File: src/rtl/rtc_bus_scheduler.sv
// rtc_bus_scheduler
//   Owns the multiplexed address/data bus to the external RTC. Three requesters
//   are arbitrated by fixed priority (bit 0 highest). One complete bus
//   transaction runs at a time: address phase, data phase, then a recovery gap
//   with chip select released. The A_D_Bus tristate itself lives in the top level.
//
// Ports
//   CLK, RST   clock, synchronous active-high reset
//   req        per-requester level request (0 = IRQ service, 1 = user write, 2 = refresh)
//   req_we     per-requester direction, 1 = write, 0 = read
//   req_addr   {addr2, addr1, addr0} RTC register addresses
//   req_wdata  {data2, data1, data0} write data
//   gnt        one-hot pulse, request captured
//   done       pulse, granted transaction complete
//   rdata      last read data, updated when a read completes
//   busy       high in every state except IDLE
//   CS/RD/WR   active-low RTC chip select, read strobe, write/address strobe
//   AD         0 = address phase, 1 = data phase
//   bus_out    value to drive on A_D_Bus
//   bus_oe     1 = top drives bus_out onto A_D_Bus
//   bus_in     A_D_Bus as read back from the pad
module rtc_bus_scheduler #(
  parameter int T_SETUP  = 1,
  parameter int T_STROBE = 2,
  parameter int T_HOLD   = 1,
  parameter int T_GAP    = 2,
  parameter int DATA_W   = 8
) (
  input  logic                  CLK,
  input  logic                  RST,
  input  logic [2:0]            req,
  input  logic [2:0]            req_we,
  input  logic [3*DATA_W-1:0]   req_addr,
  input  logic [3*DATA_W-1:0]   req_wdata,
  output logic [2:0]            gnt,
  output logic                  done,
  output logic [DATA_W-1:0]     rdata,
  output logic                  busy,
  output logic                  CS,
  output logic                  RD,
  output logic                  WR,
  output logic                  AD,
  output logic [DATA_W-1:0]     bus_out,
  output logic                  bus_oe,
  input  logic [DATA_W-1:0]     bus_in
);

  localparam int MAX_AB  = (T_SETUP > T_STROBE) ? T_SETUP : T_STROBE;
  localparam int MAX_CD  = (T_HOLD > T_GAP) ? T_HOLD : T_GAP;
  localparam int CNT_MAX = (MAX_AB > MAX_CD) ? MAX_AB : MAX_CD;
  localparam int CNT_W   = (CNT_MAX > 1) ? $clog2(CNT_MAX) : 1;

  typedef enum logic [2:0] {
    IDLE  = 3'd0,
    A_SET = 3'd1,
    A_STB = 3'd2,
    A_HLD = 3'd3,
    D_SET = 3'd4,
    D_STB = 3'd5,
    D_HLD = 3'd6,
    GAP   = 3'd7
  } state_t;

  // Counter preload: a state lasting n cycles counts n-1 down to 0.
  function automatic logic [CNT_W-1:0] cnt_load(input int n);
    return CNT_W'(n - 1);
  endfunction

  // Lowest set bit wins.
  function automatic logic [1:0] win_index(input logic [2:0] r);
    if (r[0])      return 2'd0;
    else if (r[1]) return 2'd1;
    else           return 2'd2;
  endfunction

  function automatic logic is_addr_phase(input state_t s);
    return (s == A_SET) || (s == A_STB) || (s == A_HLD);
  endfunction

  function automatic logic is_data_phase(input state_t s);
    return (s == D_SET) || (s == D_STB) || (s == D_HLD);
  endfunction

  state_t              state, state_nxt;
  logic [CNT_W-1:0]    cnt, cnt_nxt;
  logic                we_q, we_nxt;
  logic [DATA_W-1:0]   addr_q, addr_nxt;
  logic [DATA_W-1:0]   wdata_q, wdata_nxt;
  logic                capture;
  logic [1:0]          idx;

  logic [2:0]          gnt_nxt;
  logic                done_nxt;
  logic                busy_nxt;
  logic                cs_nxt, rd_nxt, wr_nxt, ad_nxt, oe_nxt;
  logic [DATA_W-1:0]   bus_out_nxt;
  logic                rd_sample;

  state_t              after;
  int                  after_len;

  // Next-state, counter and registered-output decode. Outputs are computed
  // from the state being entered so that every port comes straight off a flop.
  always_comb begin
    state_nxt = state;
    cnt_nxt   = cnt;
    capture   = 1'b0;
    gnt_nxt   = 3'b000;
    done_nxt  = 1'b0;
    after     = IDLE;
    after_len = 1;
    idx       = win_index(req);

    case (state)
      A_SET:   begin after = A_STB; after_len = T_STROBE; end
      A_STB:   begin after = A_HLD; after_len = T_HOLD;   end
      A_HLD:   begin after = D_SET; after_len = T_SETUP;  end
      D_SET:   begin after = D_STB; after_len = T_STROBE; end
      D_STB:   begin after = D_HLD; after_len = T_HOLD;   end
      D_HLD:   begin after = GAP;   after_len = T_GAP;    end
      default: begin after = IDLE;  after_len = 1;        end
    endcase

    if (state == IDLE) begin
      if (req != 3'b000) begin
        state_nxt = A_SET;
        cnt_nxt   = cnt_load(T_SETUP);
        capture   = 1'b1;
        gnt_nxt   = req & (~req + 3'b001);
      end
    end else if (cnt == '0) begin
      state_nxt = after;
      cnt_nxt   = cnt_load(after_len);
      done_nxt  = (state == D_HLD);
    end else begin
      cnt_nxt = cnt - 1'b1;
    end

    we_nxt    = capture ? req_we[idx] : we_q;
    addr_nxt  = capture ? req_addr[idx*DATA_W +: DATA_W] : addr_q;
    wdata_nxt = capture ? req_wdata[idx*DATA_W +: DATA_W] : wdata_q;

    busy_nxt    = (state_nxt != IDLE);
    cs_nxt      = ~(is_addr_phase(state_nxt) || is_data_phase(state_nxt));
    ad_nxt      = ~is_addr_phase(state_nxt);
    wr_nxt      = ~((state_nxt == A_STB) || ((state_nxt == D_STB) && we_nxt));
    rd_nxt      = ~((state_nxt == D_STB) && !we_nxt);
    oe_nxt      = is_addr_phase(state_nxt) || (is_data_phase(state_nxt) && we_nxt);
    bus_out_nxt = '0;
    if (is_addr_phase(state_nxt))
      bus_out_nxt = addr_nxt;
    else if (is_data_phase(state_nxt) && we_nxt)
      bus_out_nxt = wdata_nxt;

    // Pad is sampled on the edge that ends the final read-strobe cycle.
    rd_sample = (state == D_STB) && (cnt == '0) && !we_q;
  end

  always_ff @(posedge CLK) begin
    if (RST) begin
      state   <= IDLE;
      cnt     <= '0;
      gnt     <= 3'b000;
      done    <= 1'b0;
      busy    <= 1'b0;
      CS      <= 1'b1;
      RD      <= 1'b1;
      WR      <= 1'b1;
      AD      <= 1'b1;
      bus_oe  <= 1'b0;
      bus_out <= '0;
      rdata   <= '0;
    end else begin
      state   <= state_nxt;
      cnt     <= cnt_nxt;
      gnt     <= gnt_nxt;
      done    <= done_nxt;
      busy    <= busy_nxt;
      CS      <= cs_nxt;
      RD      <= rd_nxt;
      WR      <= wr_nxt;
      AD      <= ad_nxt;
      bus_oe  <= oe_nxt;
      bus_out <= bus_out_nxt;
      if (rd_sample)
        rdata <= bus_in;
    end
  end

  // Transaction payload; only meaningful while busy, so no reset needed.
  always_ff @(posedge CLK) begin
    we_q    <= we_nxt;
    addr_q  <= addr_nxt;
    wdata_q <= wdata_nxt;
  end

endmodule
File: config.mk
export PLATFORM = asap7
export DESIGN_NAME = rtc_bus_scheduler
export DESIGN_NICKNAME = d
export VERILOG_FILES = /design/src/rtl/rtc_bus_scheduler.sv
export SDC_FILE = /design/constraint.sdc
export NUM_CORES = 1
export LEC_CHECK = 0
export ABC_AREA = 0
export BUFFER_PORTS_ARGS = -buffer_cell BUFx2_ASAP7_75t_R
export CAP_MARGIN = 30
export CORE_MARGIN = 2
export CORE_UTILIZATION = 49
export CORNER = BC
export DETAILED_ROUTE_END_ITERATION = 8
export PLACE_DENSITY = 0.77
export SLEW_MARGIN = 10
export SYNTH_ARGS = -nofsm -noshare
export SYNTH_HDL_FRONTEND = slang
export SYNTH_SLANG_ARGS = --single-unit
File: constraint.sdc
# times in ps, capacitances in fF
create_clock -name CLK -period 260 [get_ports CLK]
set_input_delay 26 -clock CLK [delete_from_list [all_inputs] [get_ports CLK]]
set_output_delay 26 -clock CLK [all_outputs]
set_load 1 [all_outputs]
Yosys cells after proc, flatten, opt, wreduce, memory -nomap -nowiden
Cells that the tools add are included.
{"block": "word_totals", "regBits": 47, "input_bits": 64, "out_inout_bits": 26, "wordCells": 82}
{"block": "classes", "add_sub_neg": 3, "magnitude_cmp": 1, "n_eq_ne": 13, "shifts": 2, "muxes": 19, "bitwise": 9, "reduce_logical": 20}
{"op": "$shiftx 24x6->8", "count": 2}
{"op": "$mux 8", "count": 4}
{"op": "$eq 3x3->1 const B", "count": 6}
{"op": "$pmux 3 s6", "count": 1}
{"op": "$eq 3x2->1 const B", "count": 4}
{"op": "$mux 3", "count": 3}
{"op": "$reduce_or 3->1", "count": 3}
{"op": "$mux 1", "count": 8}
{"op": "$logic_or 1x1->1", "count": 7}
{"op": "$not 1->1", "count": 7}
{"op": "$eq 3x1->1 const B", "count": 2}
{"op": "$reduce_bool 3->1", "count": 2}
{"op": "$logic_and 1x1->1", "count": 5}
{"op": "$mux 2", "count": 2}
{"op": "$add 3x1->3 const B", "count": 1}
{"op": "$and 3x3->3", "count": 1}
{"op": "$logic_not 3->1", "count": 1}
{"op": "$lt 2x3->1 const B", "count": 1}
{"op": "$not 3->3", "count": 1}
{"op": "$bmux 1 s2", "count": 1}
{"op": "$logic_not 1->1", "count": 2}
{"op": "$ne 2x1->1 const B", "count": 1}
{"op": "$sub 1x1->1 const B", "count": 2}

Depth between registers and ports, before layout
Gate-level depths: netlist of run 1.
{"block": "logic_depth", "ltp_word": 10, "depth_mapped": 8, "mapped_depth_nobuf": 5}

Worst setup path before layout of run 1
Ideal clock, no wire load.
{"block": "synth_path", "path_type": "register -> register", "from": "register state[2]", "to": "register rdata[6]", "arrival_ps": 174.4, "t_required_ps": 244.8, "setup_slack_ps": 70.4, "path_stages_with_launch": 9, "path_buffers": 3, "period_less_slack_ps": 189.6, "path_cell_list": "DFFHQNx1 > BUFx2 > INVx1 > NAND2x1 > OR3x1 > BUFx2 > BUFx2 > NAND2x1 > OA211x2"}
{"block": "synth_via", "elab_chain_len": 3}
{"item": "from (decl)", "line": "84", "text": "state_t state, state_nxt;"}
{"item": "from (signal assigned)", "line": "174", "text": "state <= state_nxt;"}
{"item": "$eq 3x3->1", "line": "156", "text": "rd_sample = (state == D_STB) && (cnt == '0) && !we_q;"}
{"item": "$logic_and 1x1->1 (2 in a row)", "line": "156"}
{"item": "to (signal assigned)", "line": "186", "text": "rdata <= bus_in;"}
{"item": "to (decl)", "line": "37", "text": "output logic [DATA_W-1:0] rdata,"}
Every way passes these cells.
A chain may end at the register's enable or synchronous reset.

Worst setup path in the final report of run 1
{"block": "layout_path", "from": "register state[1]", "to": "register bus_out[3]"}
{"block": "layout_via", "elab_chain_len": 10}
{"item": "$eq 3x3->1, or another cell as far along", "line": "114", "text": "case (state)"}
{"item": "$pmux 3 s6", "line": "114"}
{"item": "$mux 3", "line": "131", "text": "end else if (cnt == '0) begin"}
{"item": "$mux 3", "line": "124", "text": "if (state == IDLE) begin"}
{"item": "$eq 3x3->1", "line": "81", "text": "return (s == D_SET) || (s == D_STB) || (s == D_HLD);"}
{"item": "$logic_or 1x1->1 (2 in a row)", "line": "81"}
{"item": "$logic_and 1x1->1", "line": "152", "text": "else if (is_data_phase(state_nxt) && we_nxt)"}
{"item": "$mux 8", "line": "152"}
{"item": "$mux 8 (*)", "line": "150", "text": "if (is_addr_phase(state_nxt))"}
{"item": "to (signal assigned)", "line": "184", "text": "bus_out <= bus_out_nxt;"}
{"item": "to (decl)", "line": "43", "text": "output logic [DATA_W-1:0] bus_out,"}
Mark *: on every way between the ends. The rest lies on a longest branch, timed or not.

==> results.txt, run 1 <==
Net Count, Synth: 339
CTS resizes: 0
number of H-tree levels: 2
largest area contributor in the netlist: DFFHQNx1
kind of start point of the critical path: flip-flop
site row count: 29
worst-case headroom to the max-slew limit: 0.6523
Worst Setup End Kind: flip-flop
iteration count of the initial detailed-routing pass: 3
total number of yosys warnings: 1
CTS root buf: BUFx2
netlist area before placement: 33.23 um2
unique cell type count in the Yosys netlist: 26
via count of the first global-routing pass: 2,250
ratio of routed vias to standard cells: 5.881
count of inserted antenna diode cells: 0
Period Utilization, post-route: 0.8938
count of pins on the block boundary: 90
power consumption: 1187 uW
part of the Yosys area used for sequential elements: 0.4125
hold_buf cts: 2
global-route wire length before repair: 1.139 mm
worst slew pin tran: 111.3 ps
clock skew: 3.637 ps
DIE AREA: 149.7 um2
setup violation total in the final timing report: 0
post-synthesis cell count: 275
Core Box Area: 63.85 um2
final weighted congestion in routability-driven placement: 0.5236
leakage power summed over all cells: 0.02460 uW
stage delay of the slowest cell on the critical path: 59 ps
main area contributors after synthesis: DFFHQNx1 (41%), OA211x2 (9.8%), NAND2x1 (8.4%)
Worst EP arrival: 273 ps
worst-case vdd ir drop: 7.847 mV
worst hold-check path type: in -> reg
achievable frequency: 4.303 GHz
number of maximum-capacitance violations: 0
wire length reported by the detailed router: 739 um
clock buffer count from CTS: 5
width of the die: 12.23 um
mean instance size in the synthesized netlist: 0.1208 um2
first-iteration detailed-routing DRC count: 56
portion of synthesized cell area occupied by the leading cell type: 0.4125
Port-buffer cells: 89
worst-skew pair later-pin latency: 41 ps
clock transition time at the flip-flop clock pins of the worst setup and hold paths: 32 ps
P per Cell Area: 28,260 nW/um2
HPWL Detailed: 596.7 um
layout cell share with drive strength beyond 1: 0.4116
number of nets still failing antenna checks after routing: 0
required time of the worst setup path: 300 ps
CTS Buffer Depth: 2
Setup TNS Final: 0 ps
Max Slew Vio Count: 0
# clock sinks: 47
wire length per cell after detailed routing: 1.760 um
series of cell instances along the critical path: AND3x1 -> NAND2x1 -> OA31x2 -> NOR3x2 -> AO32x1
run status: finished, final reports clean
Setup Fix Bufs, Post-CTS: 0
largest net degree at the start of global routing: 37
area growth from synthesis to final layout: 26.37%
final global-route overflow total: 0
worst-path maximum fanout: 20
overall fraction of global-route tracks in use: 0.05778
kind of critical path: reg -> reg
vias after detailed routing: 2,470
Worst path slowest cell: DFFHQNx1
Initial Utilization: 0.5204
unrepaired setup endpoints after global routing: no
clock tree from TritonCTS: built
number of remaining DRC errors: 0
register bit count reported by yosys: 47
Die Y: 12.23 um
number of endpoints with negative hold slack in the final report: 0
NumNets Final: 425
min cycle time layout: 232.4 ps
[area by class of cell]
class | count | area (um2)
Clock buffer | 8 | 1.473
Fill cell | 367 | 21.86
Inverter | 57 | 2.508
Multi-Input combinational cell | 151 | 15.35
Sequential cell | 47 | 13.71
Tap cell | 58 | 1.691
Timing Repair Buffer | 99 | 7.261
[critical path: cells and delay by family, from the launching register on]
kind | cells | cell delay [ps]
AOI/OAI and AO/OA | 2 | 76
and+or+nand+nor | 3 | 94
DFF | 1 | 59
[logic make-up after synthesis]
group,synth area share
DFF,0.4125
xor gates and xnor gates,0.004827
and+or+nand+nor,0.2352
AOI/OAI and AO/OA,0.2220
buffers and inverters,0.1255
[synthesized netlist by cell type, drive strengths merged]
cell and number:
AND4 1, OR2 1, OA211 28, OAI21 16, DFFHQN 47, XNOR2 1, NOR3 1, INV 57
NOR2 19, OAI22 1, OA21 5, BUF 20, AND3 3, AND2 3, AO32 8, OR4 2
OR3 23, OA31 1, OR5 1, NAND2 32, AO21 5
[path summary, 6_finish.rpt]
check / to / cells after the start / slack, ps / startpoint
worst max-delay path: bus_out[3]$_SDFF_PP0_ / 5 / 28 / state[1]$_SDFF_PP0_
worst min-delay path: rdata[0]$_SDFFE_PP0P_ / 2 / 3 / bus_in[0]
worst max register to register: bus_out[3]$_SDFF_PP0_ / 5 / 28 / state[1]$_SDFF_PP0_
worst min register to register: addr_q[3]$_DFF_P_ / 1 / 35 / addr_q[3]$_DFF_P_
[placed cells by master, fill, tap and decap left out, drive strengths merged]
master / count
OR5: 1
AND3: 3
OA211: 28
AND4: 1
OAI21: 16
NOR2: 19
OR3: 23
NOR3: 1
DFFHQN: 47
OA31: 1
XNOR2: 1
INV: 57
AO32: 8
OR2: 1
NAND2: 32
OA21: 5
BUF: 107
AO21: 5
OR4: 2
AND2: 3
OAI22: 1
[metal layers]
layer / global-route usage / wire length (um) / up-vias
M4: 0.04859 / 134 / 27
M7: 0 / 0 / -
M5: 0.01990 / 31 / 0
M6: 0 / 0 / 0
M3: 0.08527 / 262 / 174
M1: - / - / 1064
M2: 0.1345 / 310 / 1205
[where the power goes]
| group | internal [uW] | total, uW | leakage, uW | switching, uW |
|---|---|---|---|---|
| clock network | 155 | 247 | 0.00136 | 92.2 |
| registers | 450 | 505 | 0.00739 | 55.1 |
| logic | 198 | 434 | 0.0159 | 236 |
[sequential cells by signal, indices dropped and copies added, names as in the netlist]
signal,flops
gnt,3
wdata_q,8
done,1
RD,1
rdata,8
WR,1
CS,1
cnt,1
addr_q,8
bus_out,8
state,3
busy,1
bus_oe,1
we_q,1
AD,1
[per-stage QoR]
stage / setup WS [ps] / hold slack, ps / utilization / cell area (um2) / cells
6_report: 27.60 / 2.949 / 0.6577 / 41.99 / 420
2_1_floorplan: 70.43 / 25.46 / - / 33.23 / 275
4_1_cts: 28.81 / 1.462 / 0.6520 / 41.63 / 415
3_5_place_dp: 27.95 / 33.26 / 0.6266 / 40.01 / 405
3_3_place_gp: 31.53 / 33.21 / 0.6266 / 40.01 / 405
5_1_grt: 18.45 / 0.5417 / 0.6577 / 41.99 / 420
Power figures use the tool's default switching activity.
==> run 2: changes to the inputs <==
--- a/config.mk
+++ b/config.mk
@@ -9,10 +9,10 @@
 export BUFFER_PORTS_ARGS = -buffer_cell BUFx2_ASAP7_75t_R
 export CAP_MARGIN = 30
 export CORE_MARGIN = 2
-export CORE_UTILIZATION = 49
+export CORE_UTILIZATION = 51
 export CORNER = BC
 export DETAILED_ROUTE_END_ITERATION = 8
-export PLACE_DENSITY = 0.77
+export PLACE_DENSITY = 0.79
 export SLEW_MARGIN = 10
 export SYNTH_ARGS = -nofsm -noshare
 export SYNTH_HDL_FRONTEND = slang
==> results.txt, run 2 (synthesis results as in run 1) <==
portion of total power attributed to combinational logic: 0.371 (was 0.366)
Worst EP arrival: 273 ps (about the same)
layout cell share with drive strength beyond 1: 0.4116 (unchanged)
site row count: 29 (unchanged)
count of inserted antenna diode cells: 0 (unchanged)
Initial Utilization: 0.5310 (was 0.5204)
P per Cell Area: 28,260 nW/um2 (about the same)
Die Y: 12.07 um (was 12.23 um)
HPWL Detailed: 581 um (was 596.7 um)
Hold Worst Slack: 2.853 ps (was 2.949 ps)
routing layer with the top usage in global route: M2 (unchanged)
worst-skew pair later-pin latency: 42 ps (was 41 ps)
achievable frequency: 4.280 GHz (was 4.303 GHz)
worst-case vdd ir drop: 7.201 mV (was 7.847 mV)
global-route wire length before repair: 1.133 mm (was 1.139 mm)
CTS resizes: 0 (unchanged)
# clock sinks: 47 (unchanged)
power consumption: 1188 uW (was 1187 uW)
Net Sw Power: 382.5 uW (was 383.3 uW)
Setup Fix Bufs, Post-CTS: 0 (unchanged)
worst slew pin tran: 110.4 ps (was 111.3 ps)
kind of critical path: reg -> reg (unchanged)
CTS root buf: BUFx2 (unchanged)
worst-case headroom to the max-slew limit: 0.6551 (was 0.6523)
leakage power summed over all cells: 0.02471 uW (was 0.02460 uW)
run status: finished, final reports clean (unchanged)
number of remaining DRC errors: 0 (unchanged)
iteration count of the initial detailed-routing pass: 3 (unchanged)
Setup TNS Final: 0 ps (unchanged)
ratio of routed vias to standard cells: 5.743 (was 5.881)
series of cell instances along the critical path: AND3x1 -> NAND2x1 -> OA31x2 -> NOR3x2 -> AO32x1 (unchanged)
switching fraction of total power: 0.3219 (was 0.3230)
final weighted congestion in routability-driven placement: 0.5226 (was 0.5236)
unrepaired setup endpoints after global routing: no (unchanged)
number of H-tree levels: 2 (unchanged)
worst-path maximum fanout: 20 (unchanged)
DIE AREA: 145.7 um2 (was 149.7 um2)
final standard cell utilization of the core: 0.6719 (was 0.6577)
stage delay of the slowest cell on the critical path: 58 ps (was 59 ps)
Clock Power Share: 0.208 (about the same)
Worst path slowest cell: DFFHQNx1 (unchanged)
Worst Setup End Kind: flip-flop (unchanged)
number of maximum-capacitance violations: 0 (unchanged)
Period Utilization, post-route: 0.8985 (was 0.8938)
setup violation total in the final timing report: 0 (unchanged)
M3 GRT Util: 0.08811 (was 0.08527)
combined buffer and inverter count along the critical path: 0 (unchanged)
final global-route overflow total: 0 (unchanged)
count of pins on the block boundary: 90 (unchanged)
global routing usage on M4: 0.05559 (was 0.04859)
vias after detailed routing: 2,412 (was 2,470)
Max Slew Vio Count: 0 (unchanged)
first-iteration detailed-routing DRC count: 51 (was 56)
clock tree from TritonCTS: built (unchanged)
commonest non-fill, non-tap cells in the layout: BUFx2 (101), INVx1 (56), DFFHQNx1 (47) (unchanged)
clock skew: 4.580 ps (was 3.637 ps)
largest net degree at the start of global routing: 37 (unchanged)
wire length per cell after detailed routing: 1.710 um (was 1.760 um)
number of nets still failing antenna checks after routing: 0 (unchanged)
Core Box Area: 62.58 um2 (was 63.85 um2)
number of endpoints with negative hold slack in the final report: 0 (unchanged)
critical path's top delay family: simple AND/OR/NAND/NOR gates (unchanged)
Port-buffer cells: 89 (unchanged)
area growth from synthesis to final layout: 26.55% (was 26.37%)
hold_buf cts: 2 (unchanged)
NumNets Final: 425 (unchanged)
overall fraction of global-route tracks in use: 0.05883 (was 0.05778)
commonest non-fill, non-tap cell in the layout: BUFx2 (unchanged)
sequential cell fraction of total power: 0.421 (was 0.426)
filler instances: 363 (was 367)
Power Internal: 805.7 uW (was 803.2 uW)
wire length reported by the detailed router: 718 um (was 739 um)
grt M2 use: 0.1317 (was 0.1345)
CTS Buffer Depth: 2 (unchanged)
width of the die: 12.07 um (was 12.23 um)
clock buffer count from CTS: 5 (unchanged)
kind of start point of the critical path: flip-flop (unchanged)
via count of the first global-routing pass: 2,186 (was 2,250)
min cycle time layout: 233.6 ps (was 232.4 ps)
required time of the worst setup path: 300 ps (about the same)
clock transition time at the flip-flop clock pins of the worst setup and hold paths: 33 ps (was 32 ps)
worst hold-check path type: in -> reg (unchanged)
## run 2: metrics by stage
stage               setup slack, ps  std cells  instance area [um2]
CTS                           28.80        415                41.68
global placement              32.13        405                40.07
finish                        26.38        420                42.05
global route                  17.01        420                42.05
floorplan                     70.43        275                33.23
detailed placement            27.36        405                40.07
## run 2: final timing paths
kind	from	slack [ps]	endpoint	cells past startpoint
setup reg to reg	state[2]$_SDFF_PP0_	26	bus_out[6]$_SDFF_PP0_	5
hold reg to reg	addr_q[4]$_DFF_P_	35	addr_q[4]$_DFF_P_	1
setup / recovery	state[2]$_SDFF_PP0_	26	bus_out[6]$_SDFF_PP0_	5
hold / removal	bus_in[2]	3	rdata[2]$_SDFFE_PP0P_	2
## run 2: layout make-up
| cell class | count | area, um2 | area share |
|---|---|---|---|
| multi-input cells | 151 | 15.35 | 0.3651 |
| repair buffers | 99 | 7.319 | 0.1741 |
| inverters | 57 | 2.508 | 0.05964 |
| flip-flops and latches | 47 | 13.71 | 0.3259 |
| well taps | 58 | 1.691 | 0.04022 |
| clock buffers | 8 | 1.473 | 0.03502 |
## run 2: power groups by stage
stage / combinational (uW) / clock (uW) / sequential [uW]
CTS: 441 / 248 / 501
detailed placement: 439 / 0 / 512
global placement: 436 / 0 / 512
global route: 464 / 257 / 506
finish: 441 / 247 / 500
floorplan: 376 / 0 / 500
## run 2: layer usage
layer / up-vias / wire length (um)
M1: 1064 / -
M2: 1157 / 301
M3: 161 / 260
M4: 30 / 127
M5: 0 / 28
M6: 0 / 0
M7: - / 0
==> run 3: changes to the inputs <==
--- a/config.mk
+++ b/config.mk
@@ -5,14 +5,14 @@
 export SDC_FILE = /design/constraint.sdc
 export NUM_CORES = 1
 export LEC_CHECK = 0
-export ABC_AREA = 0
+export ABC_AREA = 1
 export BUFFER_PORTS_ARGS = -buffer_cell BUFx2_ASAP7_75t_R
 export CAP_MARGIN = 30
 export CORE_MARGIN = 2
-export CORE_UTILIZATION = 51
+export CORE_UTILIZATION = 53
 export CORNER = BC
 export DETAILED_ROUTE_END_ITERATION = 8
-export PLACE_DENSITY = 0.79
+export PLACE_DENSITY = 0.8
 export SLEW_MARGIN = 10
 export SYNTH_ARGS = -nofsm -noshare
 export SYNTH_HDL_FRONTEND = slang
==> results.txt, run 3 <==
run status: finished, final reports clean (unchanged)
synth cell count leaders: NAND2x1 (66), INVx1 (53), DFFHQNx1 (47) (was INVx1 (56), DFFHQNx1 (47), NAND2x1 (32))
commonest non-fill, non-tap cells in the layout: BUFx2 (103), NAND2x1 (66), INVx1 (53) (was BUFx2 (101), INVx1 (56), DFFHQNx1 (47))
commonest non-fill, non-tap cell in the layout: BUFx2 (unchanged)
worst-case headroom to the max-slew limit: 0.7526 (was 0.6551)
Port-buffer cells: 89 (unchanged)
wire length reported by the detailed router: 778 um (was 718 um)
Period Utilization, post-route: 0.8855 (was 0.8985)
final global-route overflow total: 0 (unchanged)
P per Cell Area: 33,680 nW/um2 (was 28,260 nW/um2)
total number of yosys warnings: 1 (unchanged)
count of pins on the block boundary: 90 (unchanged)
number of endpoints with negative hold slack in the final report: 0 (unchanged)
unique cell type count in the Yosys netlist: 24 (was 26)
dominant cell by count in the synthesized netlist: NAND2x1 (was INVx1)
kind of critical path: reg -> reg (unchanged)
area growth from synthesis to final layout: 25.24% (was 26.55%)
achievable frequency: 4.343 GHz (was 4.280 GHz)
netlist area before placement: 37.54 um2 (was 33.23 um2)
mean instance size in the synthesized netlist: 0.1184 um2 (was 0.1208 um2)
Worst EP arrival: 262 ps (was 273 ps)
Net Count, Synth: 381 (was 339)
CTS root buf: BUFx2 (unchanged)
site row count: 30 (was 29)
layout cell share with drive strength beyond 1: 0.3357 (was 0.4116)
area of the multi-input gates: 20.34 um2 (was 15.35 um2)
register bit count reported by yosys: 47 (unchanged)
Power Internal: 868.8 uW (was 805.7 uW)
ratio of routed vias to standard cells: 5.623 (was 5.743)
setup violation total in the final timing report: 0 (unchanged)
wire length per cell after detailed routing: 1.631 um (was 1.710 um)
power consumption: 1584 uW (was 1188 uW)
number of H-tree levels: 2 (unchanged)
worst-skew pair later-pin latency: 42 ps (about the same)
CTS resizes: 0 (unchanged)
post-placement cell area: 45.42 um2 (was 40.07 um2)
final instance area: 47.02 um2 (was 42.05 um2)
vias after detailed routing: 2,682 (was 2,412)
worst hold-check path type: in -> reg (unchanged)
HPWL Detailed: 664.7 um (was 581 um)
width of the die: 12.42 um (was 12.07 um)
NumNets Final: 480 (was 425)
Core Box Area: 67.36 um2 (was 62.58 um2)
portion of synthesized cell area occupied by the leading cell type: 0.3650 (was 0.4125)
switching fraction of total power: 0.4514 (was 0.3219)
global-route wire length before repair: 1.235 mm (was 1.133 mm)
portion of total power attributed to combinational logic: 0.557 (was 0.371)
DIE AREA: 154.2 um2 (was 145.7 um2)
# clock sinks: 47 (unchanged)
final weighted congestion in routability-driven placement: 0.5290 (was 0.5226)
number of maximum-capacitance violations: 0 (unchanged)
largest area contributor in the netlist: DFFHQNx1 (unchanged)
number of nets still failing antenna checks after routing: 0 (unchanged)
sequential cell fraction of total power: 0.332 (was 0.421)
part of the Yosys area used for sequential elements: 0.3650 (was 0.4125)
first-iteration detailed-routing DRC count: 68 (was 51)
kind of start point of the critical path: flip-flop (unchanged)
post-synthesis cell count: 317 (was 275)
Initial Utilization: 0.5574 (was 0.5310)
leakage power summed over all cells: 0.02785 uW (was 0.02471 uW)
most instantiated flip-flop cell in the synthesis netlist: DFFHQNx1 (unchanged)
clock transition time at the flip-flop clock pins of the worst setup and hold paths: 33 ps (about the same)
largest net degree at the start of global routing: 17 (was 37)
count of inserted antenna diode cells: 0 (unchanged)
required time of the worst setup path: 291 ps (was 300 ps)
clock skew: 4.086 ps (was 4.580 ps)
number of remaining DRC errors: 0 (unchanged)
worst-path maximum fanout: 16 (was 20)
Hold Worst Slack: 6.103 ps (was 2.853 ps)
routed length on M3: 323 um (was 260 um)
min cycle time layout: 230.2 ps (was 233.6 ps)
Die Y: 12.42 um (was 12.07 um)
final standard cell utilization of the core: 0.6981 (was 0.6719)
overall fraction of global-route tracks in use: 0.06225 (was 0.05883)
M4 routed WL: 121 um (was 127 um)
CTS Buffer Depth: 2 (unchanged)
iteration count of the initial detailed-routing pass: 3 (unchanged)
main area contributors after synthesis: DFFHQNx1 (37%), NAND2x1 (15%), NOR2x1 (9.3%) (was DFFHQNx1 (41%), OA211x2 (9.8%), NAND2x1 (8.4%))
via count of the first global-routing pass: 2,574 (was 2,186)
Clock Power Share: 0.111 (was 0.208)
Max Slew Vio Count: 0 (unchanged)
sequential cell area: 13.71 um2 (unchanged)
clock buffer count from CTS: 5 (unchanged)
hold_buf cts: 9 (was 2)
unrepaired setup endpoints after global routing: no (unchanged)
worst slew pin tran: 79.17 ps (was 110.4 ps)
wl on M2: 289 um (was 301 um)
filler instances: 356 (was 363)
Net Sw Power: 714.9 uW (was 382.5 uW)
worst-case vdd ir drop: 7.551 mV (was 7.201 mV)
async set or reset register ratio after synthesis: 0 (unchanged)
Setup Fix Bufs, Post-CTS: 0 (unchanged)
clock tree from TritonCTS: built (unchanged)
Setup TNS Final: 0 ps (unchanged)
Worst Setup End Kind: flip-flop (unchanged)
run 3: cell types whose count changed in the layout (fill, tap and decap cells not counted), sizes merged, moves of 14 or more:
cell   before  now
AOI21       0   24
OR3        23    0
OAI21      16   30
OA211      28    0
NOR2       19   42
NAND2      32   69
run 3: path summary, 6_finish.rpt:
kind / from / end / slack [ps] / cells after the start
worst max-delay path: state[0]$_SDFF_PP0_ / bus_out[1]$_SDFF_PP0_ / 30 / 9
worst min-delay path: req[0] / gnt[0]$_SDFF_PP0_ / 6 / 2
worst max register to register: state[0]$_SDFF_PP0_ / bus_out[1]$_SDFF_PP0_ / 30 / 9
worst min register to register: rdata[3]$_SDFFE_PP0P_ / rdata[3]$_SDFFE_PP0P_ / 37 / 1
run 3: kinds of logic (layout without fill, tap and decap cells):
| group | count (synthesis) | in the layout | share of synthesized area |
|---|---|---|---|
| and+or+nand+nor | 139 | 139 | 0.3449 |
| buffers and inverters | 68 | 168 | 0.09320 |
| AOI/OAI and AO/OA | 60 | 60 | 0.1841 |
| DFF | 47 | 47 | 0.3650 |
| xor gates and xnor gates | 3 | 3 | 0.01282 |
run 3: layout make-up:
cell class	instances	area share
well taps	60	0.03721
inverters	54	0.05054
clock inverters	2	0.003101
repair buffers	106	0.1681
clock buffers	6	0.01705
flip-flops and latches	47	0.2915
multi-input cells	202	0.4326
run 3: worst max-delay path, cell delays in order (launching register included):
cell and delay, ps:
DFFHQNx1 67, INVx1 28, NOR2x2 16, NAND2x2 12
BUFx3 29, NAND2x1 18, OAI21x1 13, NOR2x1 11
NOR2x1 10, NOR2x1 9
run 3: power groups by stage:
stage | Sequential (uW) | Clock (uW) | Combinational, uW
5_1_grt | 531 | 185 | 928
3_5_place_dp | 538 | 0 | 881
2_1_floorplan | 515 | 0 | 781
4_1_cts | 526 | 177 | 887
6_report | 526 | 176 | 882
3_3_place_gp | 538 | 0 | 869
run 3: through the flow:
stage / worst slack (ps) / cells
2_1_floorplan: 42.36 / 317
4_1_cts: 32.44 / 477
6_report: 29.77 / 477
3_5_place_dp: 36.73 / 460
5_1_grt: 21.31 / 477
3_3_place_gp: 38.89 / 460
run 3: routing by layer:
metal | track usage | share of wire
M3 | 0.1076 | 0.42
M2 | 0.1319 | 0.37
M6 | 0 | 0
M4 | 0.04422 | 0.16
M7 | 0 | 0
M5 | 0.02440 | 0.055
